--- src/rtl/mem_stage_hs.sv ---
// mem_stage_hs: MEM pipeline stage with data-memory handshake, alignment checks, lane steering and wait timeout
module mem_stage_hs #(
  parameter int ADDR_W = 32,
  parameter int TIMEOUT = 15
) (
  input  logic              clk,
  input  logic              reset,
  input  logic              in_valid,
  input  logic              mem_wr,
  input  logic              mem_to_reg,
  input  logic              reg_wr,
  input  logic              loadext,
  input  logic [1:0]        dsize,
  input  logic [ADDR_W-1:0] exec_result,
  input  logic [31:0]       busb,
  input  logic [4:0]        rw,
  input  logic              flush,
  output logic              stall,
  output logic              dm_req,
  output logic              dm_we,
  output logic [ADDR_W-1:0] dm_addr,
  output logic [31:0]       dm_wdata,
  output logic [3:0]        dm_be,
  input  logic              dm_ready,
  input  logic [31:0]       dm_rdata,
  output logic              wb_valid,
  output logic              wb_regwr,
  output logic              wb_memtoreg,
  output logic [4:0]        wb_rw,
  output logic [31:0]       wb_data,
  output logic [ADDR_W-1:0] wb_exec,
  output logic              misalign_err,
  output logic              timeout_err
);
  typedef enum logic [1:0] {IDLE, BUSY, DONE} state_t;
  state_t state, state_nx;
  logic [7:0] cnt;
  logic mem_op, aligned, accept, go_busy, misal, timeout;
  logic [3:0] be;
  logic [31:0] wdata, ld_data;
  logic [7:0] b_sel;
  logic [15:0] h_sel;
  logic [1:0] l_size, l_off;
  logic l_ext, l_regwr, l_memtoreg;
  logic [4:0] l_rw;
  logic [ADDR_W-1:0] l_exec;
  always_comb begin
    mem_op = mem_wr | mem_to_reg;
    aligned = dsize == 2'b00 | (dsize == 2'b01 & !exec_result[0]) | (dsize == 2'b11 & exec_result[1:0] == 2'b00);
    accept = state == IDLE & in_valid & !flush;
    go_busy = accept & mem_op & aligned;
    misal = accept & mem_op & !aligned;
    timeout = state == BUSY & !dm_ready & cnt == 8'(TIMEOUT - 1);
    stall = state == BUSY | go_busy;
    state_nx = go_busy ? BUSY : state == BUSY ? (dm_ready ? DONE : timeout ? IDLE : BUSY) : IDLE;
    be = !mem_wr ? 4'b1111 : dsize == 2'b00 ? 4'b0001 << exec_result[1:0] : dsize == 2'b01 ? (exec_result[1] ? 4'b1100 : 4'b0011) : 4'b1111;
    wdata = dsize == 2'b00 ? {4{busb[7:0]}} : dsize == 2'b01 ? {2{busb[15:0]}} : busb;
    b_sel = 8'(dm_rdata >> {l_off, 3'b000});
    h_sel = l_off[1] ? dm_rdata[31:16] : dm_rdata[15:0];
    ld_data = l_size == 2'b00 ? {{24{l_ext & b_sel[7]}}, b_sel} : l_size == 2'b01 ? {{16{l_ext & h_sel[15]}}, h_sel} : dm_rdata;
  end
  always_ff @(posedge clk)
    state <= reset ? IDLE : state_nx;
  always_ff @(posedge clk) begin
    if (reset) begin
      cnt <= '0;
      dm_req <= 1'b0;
      dm_we <= 1'b0;
      dm_addr <= '0;
      dm_wdata <= '0;
      dm_be <= '0;
      wb_valid <= 1'b0;
      wb_regwr <= 1'b0;
      wb_memtoreg <= 1'b0;
      wb_rw <= '0;
      wb_data <= '0;
      wb_exec <= '0;
      misalign_err <= 1'b0;
      timeout_err <= 1'b0;
      l_size <= '0;
      l_off <= '0;
      l_ext <= 1'b0;
      l_regwr <= 1'b0;
      l_memtoreg <= 1'b0;
      l_rw <= '0;
      l_exec <= '0;
    end else begin
      wb_valid <= 1'b0;
      misalign_err <= 1'b0;
      timeout_err <= 1'b0;
      if (accept & !go_busy) begin
        wb_valid <= 1'b1;
        wb_regwr <= reg_wr & !misal;
        wb_memtoreg <= mem_to_reg;
        wb_rw <= rw;
        wb_exec <= exec_result;
        misalign_err <= misal;
      end
      if (go_busy) begin
        cnt <= '0;
        dm_req <= 1'b1;
        dm_we <= mem_wr;
        dm_addr <= {exec_result[ADDR_W-1:2], 2'b00};
        dm_be <= be;
        dm_wdata <= wdata;
        l_size <= dsize;
        l_off <= exec_result[1:0];
        l_ext <= loadext;
        l_regwr <= reg_wr;
        l_memtoreg <= mem_to_reg;
        l_rw <= rw;
        l_exec <= exec_result;
      end
      if (state == BUSY) begin
        if (dm_ready | timeout) begin
          dm_req <= 1'b0;
          wb_valid <= 1'b1;
          wb_regwr <= l_regwr & dm_ready;
          wb_memtoreg <= l_memtoreg;
          wb_rw <= l_rw;
          wb_exec <= l_exec;
          timeout_err <= timeout;
        end else
          cnt <= cnt + 8'd1;
        if (dm_ready & !dm_we)
          wb_data <= ld_data;
      end
    end
  end
endmodule
--- config.mk ---
export PLATFORM = asap7
export DESIGN_NAME = mem_stage_hs
export DESIGN_NICKNAME = d
export VERILOG_FILES = /design/src/rtl/mem_stage_hs.sv
export SDC_FILE = /design/constraint.sdc
export NUM_CORES = 1
export LEC_CHECK = 0
export BUFFER_PORTS_ARGS = -buffer_cell BUFx4_ASAP7_75t_R
export CELL_PAD_IN_SITES_DETAIL_PLACEMENT = 2
export CELL_PAD_IN_SITES_GLOBAL_PLACEMENT = 2
export CORE_MARGIN = 0.75
export CORE_UTILIZATION = 36
export CORNER = TC
export CTS_BUF_LIST = BUFx4_ASAP7_75t_R
export CTS_CLUSTER_SIZE = 28
export DETAILED_ROUTE_END_ITERATION = 8
export HOLD_SLACK_MARGIN = 8.0
export PLACE_DENSITY_LB_ADDON = 0.1
export SLEW_MARGIN = 10
export SYNTH_ARGS = -nofsm -noshare
export SYNTH_HDL_FRONTEND = slang
export SYNTH_SLANG_ARGS = --single-unit
export TNS_END_PERCENT = 5
--- constraint.sdc ---
# times in ps, capacitances in fF
create_clock -name clk -period 616 [get_ports clk]
set_input_delay 0 -clock clk [delete_from_list [all_inputs] [get_ports clk]]
set_output_delay 0 -clock clk [all_outputs]
set_load 1 [all_outputs]
== Yosys cells after proc, flatten, opt, wreduce, memory -nomap -nowiden ==
Index checks and enable logic that the tools add are counted.

* Bits in registers: 196
* Output and inout port bits: 145
* Logic and storage cells: 103

* Add/subtract/negate cells: 1
* Equal/unequal tests: 5
* Shift operators: 2
* Multiplexer cells: 34
* Bitwise gates (word level): 23
* Reduce and logical (&&, ||, !) cells: 15

{| class="wikitable"
|+ Operators with widths
! operator !! count
|-
| $mux W32 || 7
|-
| $shr A32 B5 Y8 || 1
|-
| $mux W8 || 3
|-
| $mux W16 || 1
|-
| $mux W4 || 4
|-
| $and A1 B1 Y1 || 15
|-
| $mux W1 || 15
|-
| $mux W5 || 3
|-
| $add A8 B1 Y8 const B || 1
|-
| $eq A8 B4 Y1 const B || 1
|-
| $logic_not A2 Y1 || 4
|-
| $logic_not A1 Y1 || 7
|-
| $eq A2 B1 Y1 const B || 3
|-
| $reduce_or A3 Y1 || 2
|-
| $or A1 B1 Y1 || 5
|-
| $shl A1 B2 Y4 const A || 1
|-
| $not A1 Y1 || 3
|-
| $eq A2 B2 Y1 const B || 1
|-
| $mux W2 || 1
|-
| $reduce_and A2 Y1 || 1
|-
| $reduce_or A2 Y1 || 1
|}

== Longest topological paths before layout ==
Gate-level depths: netlist (run 1).

* Word-level depth: 11
* Depth in mapped cells: 7
* Depth with buffers taken out: 5

== Least setup slack after synthesis (run 1) ==
No wires, ideal clock.

* Path kind: register to register
* Start point: register l_off[0]
* End point: register wb_data[21]
* Library setup time: 20.6 ps
* Data arrival time: 258.2 ps
* Slack: 337.3 ps
* Cell stages (with the launch flop): 8
* Path buffers: 2
* Clock period less this slack: 278.7 ps
* Cells stage by stage: DFFHQNx1 > INVx1 > OA211x2 > OR4x1 > AND3x1 > BUFx2 > BUFx3 > AOI221x1

* Word-level cells in the longest chain between the ends: 3

{| class="wikitable"
|+ RTL lines
! element !! RTL line !! RTL
|-
| start, declared || 43 || <nowiki>logic [1:0] l_size, l_off;</nowiki>
|-
| start signal, assigned || 107 || <nowiki>l_off <= exec_result[1:0];</nowiki>
|-
| $shr A32 B5 Y8 || 58 || <nowiki>b_sel = 8'(dm_rdata >> {l_off, 3'b000});</nowiki>
|-
| $and A1 B1 Y1 || 60 || <nowiki>ld_data = l_size == 2'b00 ? {{24{l_ext & b_sel[7]}}, b_sel} : l_size == 2'b01 ? {{16{l_ext & h_sel[15]}}, h_se ...</nowiki>
|-
| $mux W32 || 60 ||
|-
| end signal, assigned || 126 || <nowiki>wb_data <= ld_data;</nowiki>
|-
| end, declared || 30 || <nowiki>output logic [31:0] wb_data,</nowiki>
|}

No other way between the ends.
A chain may end at the register's enable or synchronous reset.

== Worst setup path after layout (run 1) ==
* Start point: register state[1]
* End point: output port stall

* Word-level cells in the longest chain between the ends: 6

{| class="wikitable"
|+ RTL lines
! element !! RTL line !! RTL
|-
| start, declared || 36 || <nowiki>state_t state, state_nx;</nowiki>
|-
| start signal, assigned || 63 || <nowiki>state <= reset ? IDLE : state_nx;</nowiki>
|-
| $logic_not A2 Y1 || 50 || <nowiki>accept = state == IDLE & in_valid & !flush;</nowiki>
|-
| $and A1 B1 Y1 (2 in series) || 50 ||
|-
| $and A1 B1 Y1 (2 in series) || 51 || <nowiki>go_busy = accept & mem_op & aligned;</nowiki>
|-
| $or A1 B1 Y1 * || 54 || <nowiki>stall = state == BUSY | go_busy;</nowiki>
|-
| end, declared || 18 || <nowiki>output logic stall,</nowiki>
|}

Mark *: on every way between the ends. The rest lies on a longest branch, timed or not.

==> results by group, run 1 <==
Run status
  – Status: completed

Synthesis
  – Seq/Total Area, Yosys: approximately 40%
  – Synth Instances: 983
  – Largest area contributor in the netlist: DFFHQNx1
  – Synth Register Bits: 164
  – Post-synth top flop: DFFHQNx1
  – Number of synthesis warnings: 1
  – Asr flop ratio synth: 0%
  – Mean post-synth cell area: 0.122 sq um
  – Post-Syn Area: ~120 sq um
  – Synth cell types: 31
  – Yosys top cell area share: about two fifths
  – Largest cells by area after synthesis: DFFHQNx1 (40%), OA211x2 (9.1%), OR2x2 (7.6%), NAND2x1 (6.8%), INVx1 (6.3%)

Final layout
  – Most frequent cells in the layout: BUFx2 (350), BUFx4 (274), INVx1 (172), DFFHQNx1 (164), OR2x2 (104)
  – Fillers: 2406
  – Most common cell after layout, fill and taps aside: BUFx2
  – Share of cells above drive strength 1: between 50% and 60%
  – # diodes: 0
  – Syn-to-layout area delta: 43.5%
  – NumNets Final: roughly 1600

Timing
  – TNS Setup: 0 ps
  – Clock skew: 6.07 ps
  – Relative slew margins: 28.9%
  – Slew @ Worst Pin: about 230 ps
  – Final setup viols: 0
  – Setup slack after layout: around 140 ps
  – RSZ-0062 raised after global routing: false
  – Min Tclk post-route: between 400 and 500 ps
  – FMAX: roughly 2100 MHz
  – Slew Limit Fails: 0
  – Final hold vios: 0
  – Fin crit share: between 70 and 80%

Route
  – Routed WL: 4090 um
  – Average wire per standard cell: approximately 2.5 um
  – Iter 0 DRT Violations: 207
  – First-pass detailed-route iteration total: 4
  – Via/cell ratio: 6.67
  – DRC Markers: 0
  – Via count: 11102
  – Final ANT Viol Nets: 0

Floorplan
  – Die Wd: 19.7 um
  – Starting Density: between 30% and 40%
  – Die Footprint: between 300 and 400 sq um
  – Die H: between 15 and 20 um
  – I/O pin count: around 260
  – Cell row count: 67
  – Core region area: roughly 330 sq um

Global routing
  – First-pass GRT wire length: 5700 um
  – Vias in the first global route: 10803
  – M4 usage: between 4 and 5%
  – GRT Util Overall: a little under an eighth
  – M2 usage: around a quarter
  – Most Crowded Layer GR: M3
  – Grt ovf: 0
  – M3 Usage GRT: roughly 25%
  – Largest net degree at the start of global routing: between 80 and 90

Critical path
  – Worst setup SP type: flop
  – CP max stage cell: AND4x1
  – Crit path kind: flop to output port
  – Family with the most delay on the worst path: simple AND/OR/NAND/NOR gates
  – Critical Path Most Common Cell: AND4x1
  – Crit end category: output port
  – CP max FO: between 50 and 60
  – CP cell instances: AND4x1 -> AND4x1 -> BUFx6f -> OR2x2 -> BUFx4
  – Critical path buffer and inverter count: 2
  – Data arrival, critical path: 475 ps
  – Worst path required time: slightly above 600 ps
  – CP max stage delay: about 110 ps

Placement
  – Post-DP HPWL: about 2300 um
  – Placer Congestion: roughly 0.53
  – Dpl ws: 243 ps
  – I/O Buffers: about 250

Power and ir drop
  – Lkg Pwr: 177 nW
  – PwrDens: between 4000 and 5000 nW/um^2
  – Max VDD drop: roughly 1300 uV

Clocking
  – H-tree depth: 4
  – Clk sinks: 164
  – Clock buffer count from CTS: 17
  – CTS tree: built
  – Worst-skew pair later-pin latency: about 79 ps
  – Clock transition at path regs: 27 ps
  – Setup Buffers After CTS: 0
  – Clock Path Buffers: 2
  – Root Buffer: BUFx4

Hold path
  – Hold Path Class: input pin to flop

Run
  – Max Cap Viol: 0
## metal layers
metal  share of wire [%]  wire, um
M6                     0         0
M4                   7.5       306
M7                     0         0
M5                   4.1       169
M2                    36      1490
M3                    52      2130
## logic make-up after synthesis
kind of cell	share of synthesized area, %
buf+inv	12.6
simple gates	22.6
other cells	0.0366
compound gates	24.5
flops	40.0
xor+xnor	0.268
## through the flow
step	instance area (sq um)	hold slack [ps]	total power [mW]	utilization (%)	std cells
after floorplan	120	7.02	0.435	-	984
after global placement	143	38.3	0.486	43.4	1283
after detailed placement	143	38.9	0.486	43.4	1283
after CTS	166	-29.3	0.690	50.3	1581
after global routing	172	5.98	0.720	52.1	1665
final	172	12.1	0.699	52.1	1665
## where the power goes
part	leakage, nW	switching, mW	internal [mW]
Clock	3.53	0.122	0.0671
Sequential	36.3	0.00924	0.334
Combinational	137	0.0679	0.0991
## Yosys cell counts, types with 7 or more instances
| cell type | instances |
|---|---|
| DFFHQNx1 | 164 |
| INVx1 | 173 |
| OA21x2 | 13 |
| OR3x1 | 27 |
| OR2x2 | 104 |
| AO32x1 | 44 |
| AOI221x1 | 25 |
| NOR2x1 | 11 |
| AO21x1 | 45 |
| AO22x1 | 8 |
| AND2x2 | 46 |
| AND3x1 | 9 |
| AOI211x1 | 7 |
| OA211x2 | 93 |
| BUFx2 | 86 |
| NAND2x1 | 93 |
## layout make-up
| class | count | area [sq um] | area share [%] |
|---|---|---|---|
| inverter | 174 | 7.65 | 4.46 |
| clock inverter | 12 | 1.21 | 0.705 |
| tie | 2 | 0.0875 | 0.0510 |
| timing repair buffer | 611 | 52.2 | 30.4 |
| sequential | 164 | 47.8 | 27.9 |
| tap | 134 | 3.91 | 2.28 |
| multi-input combinational | 548 | 56.7 | 33.0 |
| clock buffer | 20 | 2.04 | 1.19 |
## flip-flops by register name, summed over array words and instances, names as in the netlist, 2 cells and up
register and cells:
state 2, dm_wdata 32, l_size 2, l_rw 5, l_exec 31, wb_rw 5
dm_be 4, cnt 8, wb_data 32, wb_exec 32
## worst min-delay path, stage by stage
cell,delay (ps)
BUFx4,20
INVx1,7
AND4x1,29
OA21x2,26
OA21x2,23
## timing repair
item                                    4_1_cts  5_1_grt
endpoints found under the setup margin        0        0
endpoints found under the hold margin       156       84
hold buffers                                266       84
resized for setup                             0        0
## final timing paths
kind                 endpoint  depth (start not counted)  slack, ps  startpoint
hold / removal       wb_valid                          5         12       flush
setup reg to reg  wb_data[29]                          6        219   l_exec[1]
hold reg to reg      wb_rw[3]                          2         57     l_rw[3]
setup / recovery        stall                          5        141    state[1]
No activity file was read; power rests on OpenSTA's default activity.
==> inputs of run 2 (changes only) <==
- CORE_UTILIZATION: 36 -> 34
- clock period: 616 -> 480 ps (I/O delays scaled with it)
==> run 2 against run 1 <==
Net effect:
- sequential power grew 28%
- critical path type unchanged
- die area up 5.4%
- sequential cell count did not move
- core utilization down 3.1 points
- critical endpoint unchanged
- final cell count stayed put
- via count down 0.18%
- clock skew up 0.27 ps
- routed wire length shrank 3.4%
- critical path depth did not move
- setup slack worse by 57 ps
==> results by group, run 2 (synthesis results as in run 1) <==
Power and ir drop
  – Lkg Pwr: 176 nW (-0.41%)
  – Max VDD drop: 1830 uV (+39%)
  – Power, Total: 0.888 mW (+27%)
  – PwrDens: 5190 nW/um^2 (+27%)

Critical path
  – Crit path kind: flop to output port
  – Worst path required time: 480 ps (-136 ps)
  – Crit end category: output port
  – Data arrival, critical path: 396 ps (-79 ps)
  – Cells on worst reg2reg path: 6 (unchanged)
  – Worst setup SP type: flop
  – CP max FO: 42 (-18%)

Clocking
  – Setup Buffers After CTS: 0 (unchanged)
  – Clock Path Buffers: 2 (unchanged)
  – Clk sinks: 164 (unchanged)
  – Clock transition at path regs: 28 ps (about the same)
  – Root Buffer: BUFx4
  – Clock buffer count from CTS: 17 (unchanged)
  – Worst-skew pair later-pin latency: 79 ps (about the same)
  – CTS tree: built
  – H-tree depth: 4 (unchanged)

Global routing
  – GRT Util Overall: 10.9% (-0.72 points)
  – Largest net degree at the start of global routing: 85 (unchanged)
  – First-pass GRT wire length: 5640 um (-0.93%)
  – Grt ovf: 0 (unchanged)
  – Vias in the first global route: 10749 (-0.50%)

Timing
  – Final setup viols: 0 (unchanged)
  – Setup slack after layout: 83.7 ps (-56.9 ps)
  – FMAX: approximately 2500 MHz
  – Min Hold Slack: 14.2 ps (+2.10 ps)
  – Clock skew: 6.34 ps (+0.266 ps)
  – Final hold vios: 0 (unchanged)
  – Slew @ Worst Pin: 200 ps (-27.9 ps)
  – Relative slew margins: 37.6% (+8.7 points)
  – Min Tclk post-route: 396 ps
  – Fin crit share: about 83%
  – RSZ-0062 raised after global routing: false
  – Slew Limit Fails: 0 (unchanged)
  – TNS Setup: 0 ps (unchanged)

Run
  – Max Cap Viol: 0 (unchanged)

Route
  – Iter 0 DRT Violations: 164 (-21%)
  – Routed wl M4: 295 um (-3.6%)
  – Routed WL: 3950 um (-3.4%)
  – Routed wl M3: 2020 um (-5.1%)
  – First-pass detailed-route iteration total: 4 (unchanged)
  – DRC Markers: 0 (unchanged)
  – Via/cell ratio: 6.66 (-0.18%)
  – Final ANT Viol Nets: 0 (unchanged)
  – Average wire per standard cell: 2.37 um (-3.4%)
  – M2 wire length: 1490 um (about the same)
  – Via count: 11082 (-0.18%)

Placement
  – Post-DP HPWL: 2260 um (about the same)
  – Cells after DPL: 1288 (+0.39%)
  – DP Area: 143 sq um (about the same)
  – I/O Buffers: 254 (unchanged)
  – Placer Congestion: 0.542 (+2.6%)
  – Dpl ws: 131 ps (-112 ps)

Final layout
  – Finished Core Util: 49.0% (-3.1 points)
  – Most frequent cells in the layout: BUFx2 (345), BUFx4 (275), INVx1 (172), DFFHQNx1 (164), OR2x2 (104)
  – Fillers: 2507 (+4.2%)
  – Multi-input gate area: 56.7 sq um (unchanged)
  – # diodes: 0 (unchanged)
  – Syn-to-layout area delta: 43.0%
  – Biggest regs: dm_wdata x32, wb_data x32, wb_exec x32
  – NumNets Final: 1626 (-0.25%)
  – Most common cell after layout, fill and taps aside: BUFx2
  – Share of cells above drive strength 1: 58.9% (-0.11 points)
  – Final non-filler cell total: 1665 (unchanged)
  – Final instance area: 171 sq um (-0.35%)
  – Flip-flop and latch area: 47.8 sq um (unchanged)

Hold path
  – Hold path cells: 6 (+1)
  – Hold Path Class: input pin to flop

Floorplan
  – Starting Density: 34.3% (-2.1 points)
  – Die Wd: 20.3 um (+2.7%)
  – I/O pin count: 257 (unchanged)
  – Die Footprint: 410 sq um (+5.4%)
  – Die H: 20.3 um (+2.7%)
  – Cell row count: 69 (+3.0%)
  – Core region area: 349 sq um (+6.0%)

Run status
  – Status: completed
[run 2: critical path, cell delays in order, from the launching register on]
cell	delay, ps
DFFHQNx1	69
AND4x1	60
AND4x1	42
BUFx3	49
OR2x2	44
BUFx4	24
[run 2: what timing repair did]
action	4_1_cts	5_1_grt
hold endpoints to repair	156	69
resized for setup	0	0
hold buffers	268	77
[run 2: path summary, 6_finish.rpt]
| kind | start | end | slack [ps] |
|---|---|---|---|
| worst min-delay path | dm_rdata[7] | wb_data[7] | 14 |
| worst max-delay path | state[1] | stall | 84 |
| worst max register to register | l_exec[1] | wb_data[24] | 92 |
| worst min register to register | l_rw[2] | wb_rw[2] | 62 |
[run 2: metal layers]
layer,track usage (%),part of all wire (%)
M2,23.0,38
M3,22.9,51
M5,3.32,3.8
M6,0,0
M4,3.68,7.5
M7,0,0
[run 2: power breakdown]
part           internal [mW]  total (mW)  switching, mW
Sequential             0.429       0.440         0.0114
Clock                 0.0859       0.235          0.149
Combinational          0.126       0.212         0.0859
[run 2: final cells by class]
type	instances	share of cell area, %
Clock inverter	11	0.460
Inverter	174	4.48
Sequential cell	164	28.0
Tie cell	2	0.0511
Clock buffer	21	1.25
Multi-Input combinational cell	548	33.1
Timing Repair Buffer	607	30.3
Tap cell	138	2.35
==> inputs of run 3 (changes only) <==
- ABC_AREA: unset -> 1
- clock period: 480 -> 370 ps (I/O delays scaled with it)
==> run 3 against run 2 <==
Net effect:
- global-route usage grew 0.21 points
- sequential cell count did not move
- sequential share of layout area shrank 3.1 points
- register-to-register slack worse by 78 ps
- core utilization increased by 1.2 points
- non-clock buffer count up 104
- clock power grew 30%
- final cell count is 14% higher
- area after synthesis rose by 11%
- first-iteration DRC count fell by 16%
- routed wire length is 20% higher
- critical endpoint unchanged
- highest routed layer unchanged
==> results by group, run 3 <==
Run status
  – Status: completed

Placement
  – I/O Buffers: 254 (unchanged)
  – Dpl ws: 60.8 ps (-70.3 ps)
  – Post-DP HPWL: 2580 um (+14%)
  – Placer Congestion: 0.557 (+2.8%)

Power and ir drop
  – PwrDens: 6200 nW/um^2 (+19%)
  – Power, Total: 1.19 mW (+34%)
  – Max VDD drop: 1970 uV (+7.5%)
  – Lkg Pwr: 196 nW (+12%)

Final layout
  – NumNets Final: 1861 (+14%)
  – Most frequent cells in the layout: BUFx2 (433), BUFx4 (271), INVx1 (190), OA21x2 (189), DFFHQNx1 (164)
  – Biggest regs: dm_wdata x32, wb_data x32, wb_exec x32
  – # diodes: 0 (unchanged)
  – Share of cells above drive strength 1: 56.6% (-2.4 points)
  – Most common cell after layout, fill and taps aside: BUFx2
  – Syn-to-layout area delta: 44.8%

Synthesis
  – Post-Syn Area: 133 sq um (+11%)
  – Synth Register Bits: 164 (unchanged)
  – Mean post-synth cell area: 0.118 sq um (-2.8%)
  – Largest area contributor in the netlist: DFFHQNx1
  – Synth cell types: 29 (-6.5%)
  – Asr flop ratio synth: 0% (unchanged)
  – Largest cells by area after synthesis: DFFHQNx1 (36%), OA21x2 (15%), AOI21x1 (8.3%), INVx1 (6.3%), NAND2x1 (5.3%)
  – Synth Instances: 1124 (+14%)
  – Commonest cells in the synthesized netlist: INVx1 (191), OA21x2 (189), DFFHQNx1 (164)
  – Post-synth top flop: DFFHQNx1
  – Yosys top cell area share: 36.0% (-4.0 points)
  – Seq/Total Area, Yosys: 36.0% (-4.0 points)
  – Most frequent cell after synthesis: INVx1
  – Number of synthesis warnings: 1 (unchanged)

Critical path
  – Worst setup SP type: flop
  – Worst path required time: 370 ps (-110 ps)
  – CP max FO: 50 (+19%)
  – Crit path kind: flop to output port
  – Crit end category: output port
  – Data arrival, critical path: 365 ps (-31 ps)

Global routing
  – GRT Util Overall: 11.1% (+0.21 points)
  – Vias in the first global route: 12020 (+12%)
  – M3 Usage GRT: 24.1% (+1.2 points)
  – Largest net degree at the start of global routing: 87 (+2.4%)
  – Grt ovf: 0 (unchanged)
  – First-pass GRT wire length: 6380 um (+13%)
  – M4 usage: 3.68% (about the same)
  – Most Crowded Layer GR: M3
  – M2 usage: 23.3% (+0.38 points)

Timing
  – Final setup viols: 0 (unchanged)
  – Final hold vios: 0 (unchanged)
  – Relative slew margins: 32.3% (-5.3 points)
  – Setup slack after layout: 4.62 ps (-79.1 ps)
  – Slew Limit Fails: 0 (unchanged)
  – Min Tclk post-route: 365 ps
  – FMAX: 2740 MHz
  – Clock skew: 7.62 ps (+1.28 ps)
  – Fin crit share: 98.8%
  – Slew @ Worst Pin: 217 ps (+17.1 ps)

Route
  – Routed WL: 4730 um (+20%)
  – Via count: 12484 (+13%)
  – Iter 0 DRT Violations: 138 (-16%)
  – Via/cell ratio: 6.55 (-1.6%)
  – First-pass detailed-route iteration total: 3 (-1)
  – Final ANT Viol Nets: 0 (unchanged)
  – DRC Markers: 0 (unchanged)
  – Average wire per standard cell: 2.48 um (+4.6%)

Clocking
  – H-tree depth: 4 (unchanged)
  – CTS tree: built
  – Clock buffer count from CTS: 17 (unchanged)
  – Root Buffer: BUFx4
  – Clock transition at path regs: 30 ps (+2 ps)
  – Clock Path Buffers: 2 (unchanged)
  – Clk sinks: 164 (unchanged)
  – Worst-skew pair later-pin latency: 83 ps (+4 ps)

Run
  – Max Cap Viol: 0 (unchanged)

Floorplan
  – Die Wd: 21.3 um (+5.0%)
  – Starting Density: 34.7% (+0.42 points)
  – Core region area: 383 sq um (+9.8%)
  – Die H: 21.3 um (+5.0%)
  – Cell row count: 72 (+4.3%)
  – Die Footprint: 452 sq um (+10%)
  – I/O pin count: 257 (unchanged)

Hold path
  – Hold Path Class: input pin to flop
## run 3: final timing paths
path	from	end	slack (ps)	cells past startpoint
hold / removal	reset	wb_exec[30]	12	4
setup reg to reg	cnt[5]	wb_exec[25]	14	9
hold reg to reg	dm_req	dm_req	56	1
setup / recovery	state[0]	stall	5	8
## run 3: worst max-delay path, stage by stage (launching register included)
cell and delay [ps]:
DFFHQNx1 68, NAND2x1 24, NOR2x1 21, NAND2x1 27, INVx1 20, NAND2x1 22, BUFx8 48, NAND2x1 16
BUFx4 29
## run 3: logic make-up (layout without fill, tap and decap cells)
family / count (synthesis) / count (layout) / share of synthesized area [%]
XOR/XNOR: 1 / 1 / 0.121
AO/OA/AOI/OAI: 388 / 388 / 31.0
AND/OR/NAND/NOR: 271 / 271 / 20.4
other: 1 / 2 / 0.0329
buffers and inverters: 299 / 936 / 12.5
flip-flops: 164 / 164 / 36.0
## run 3: per-stage QoR
step | hold slack [ps] | TNS, ps | util [%] | cells | instance area [sq um]
2_1_floorplan | 2.57 | 0 | - | 1125 | 133
3_3_place_gp | 35.7 | 0 | 41.1 | 1440 | 158
3_5_place_dp | 35.8 | 0 | 41.1 | 1440 | 158
4_1_cts | -36.2 | 0 | 47.5 | 1767 | 182
5_1_grt | 6.82 | -11.4 | 50.2 | 1906 | 192
6_report | 12.4 | 0 | 50.2 | 1906 | 192
## run 3: final cells by class
type | count | area, sq um
Fill cell | 2811 | 191
Multi-Input combinational cell | 660 | 68.4
Timing Repair Buffer | 711 | 60.3
Sequential cell | 164 | 47.8
Inverter | 193 | 8.49
Tap cell | 144 | 4.20
Clock buffer | 17 | 1.74
Clock inverter | 15 | 1.34
Tie cell | 2 | 0.0875
## run 3: where the power goes
| group | internal (mW) | switching [mW] | total, mW |
|---|---|---|---|
| clock | 0.0984 | 0.208 | 0.306 |
| sequential | 0.552 | 0.0118 | 0.564 |
| combinational | 0.179 | 0.143 | 0.322 |
## run 3: per-layer routing
layer / part of all wire (%) / routed length (um) / vias to the layer above
M7: 0 / 0 / -
M6: 0 / 0 / 0
M5: 3.0 / 143 / 0
M4: 6.1 / 289 / 179
M3: 53 / 2520 / 544
M2: 38 / 1780 / 6945
M1: - / - / 4816
## run 3: what timing repair did
action,CTS,global route
hold buffers,295,138
setup buffers,0,1
hold endpoints to repair,155,64
endpoints found under the setup margin,0,1
gates resized for setup,0,1
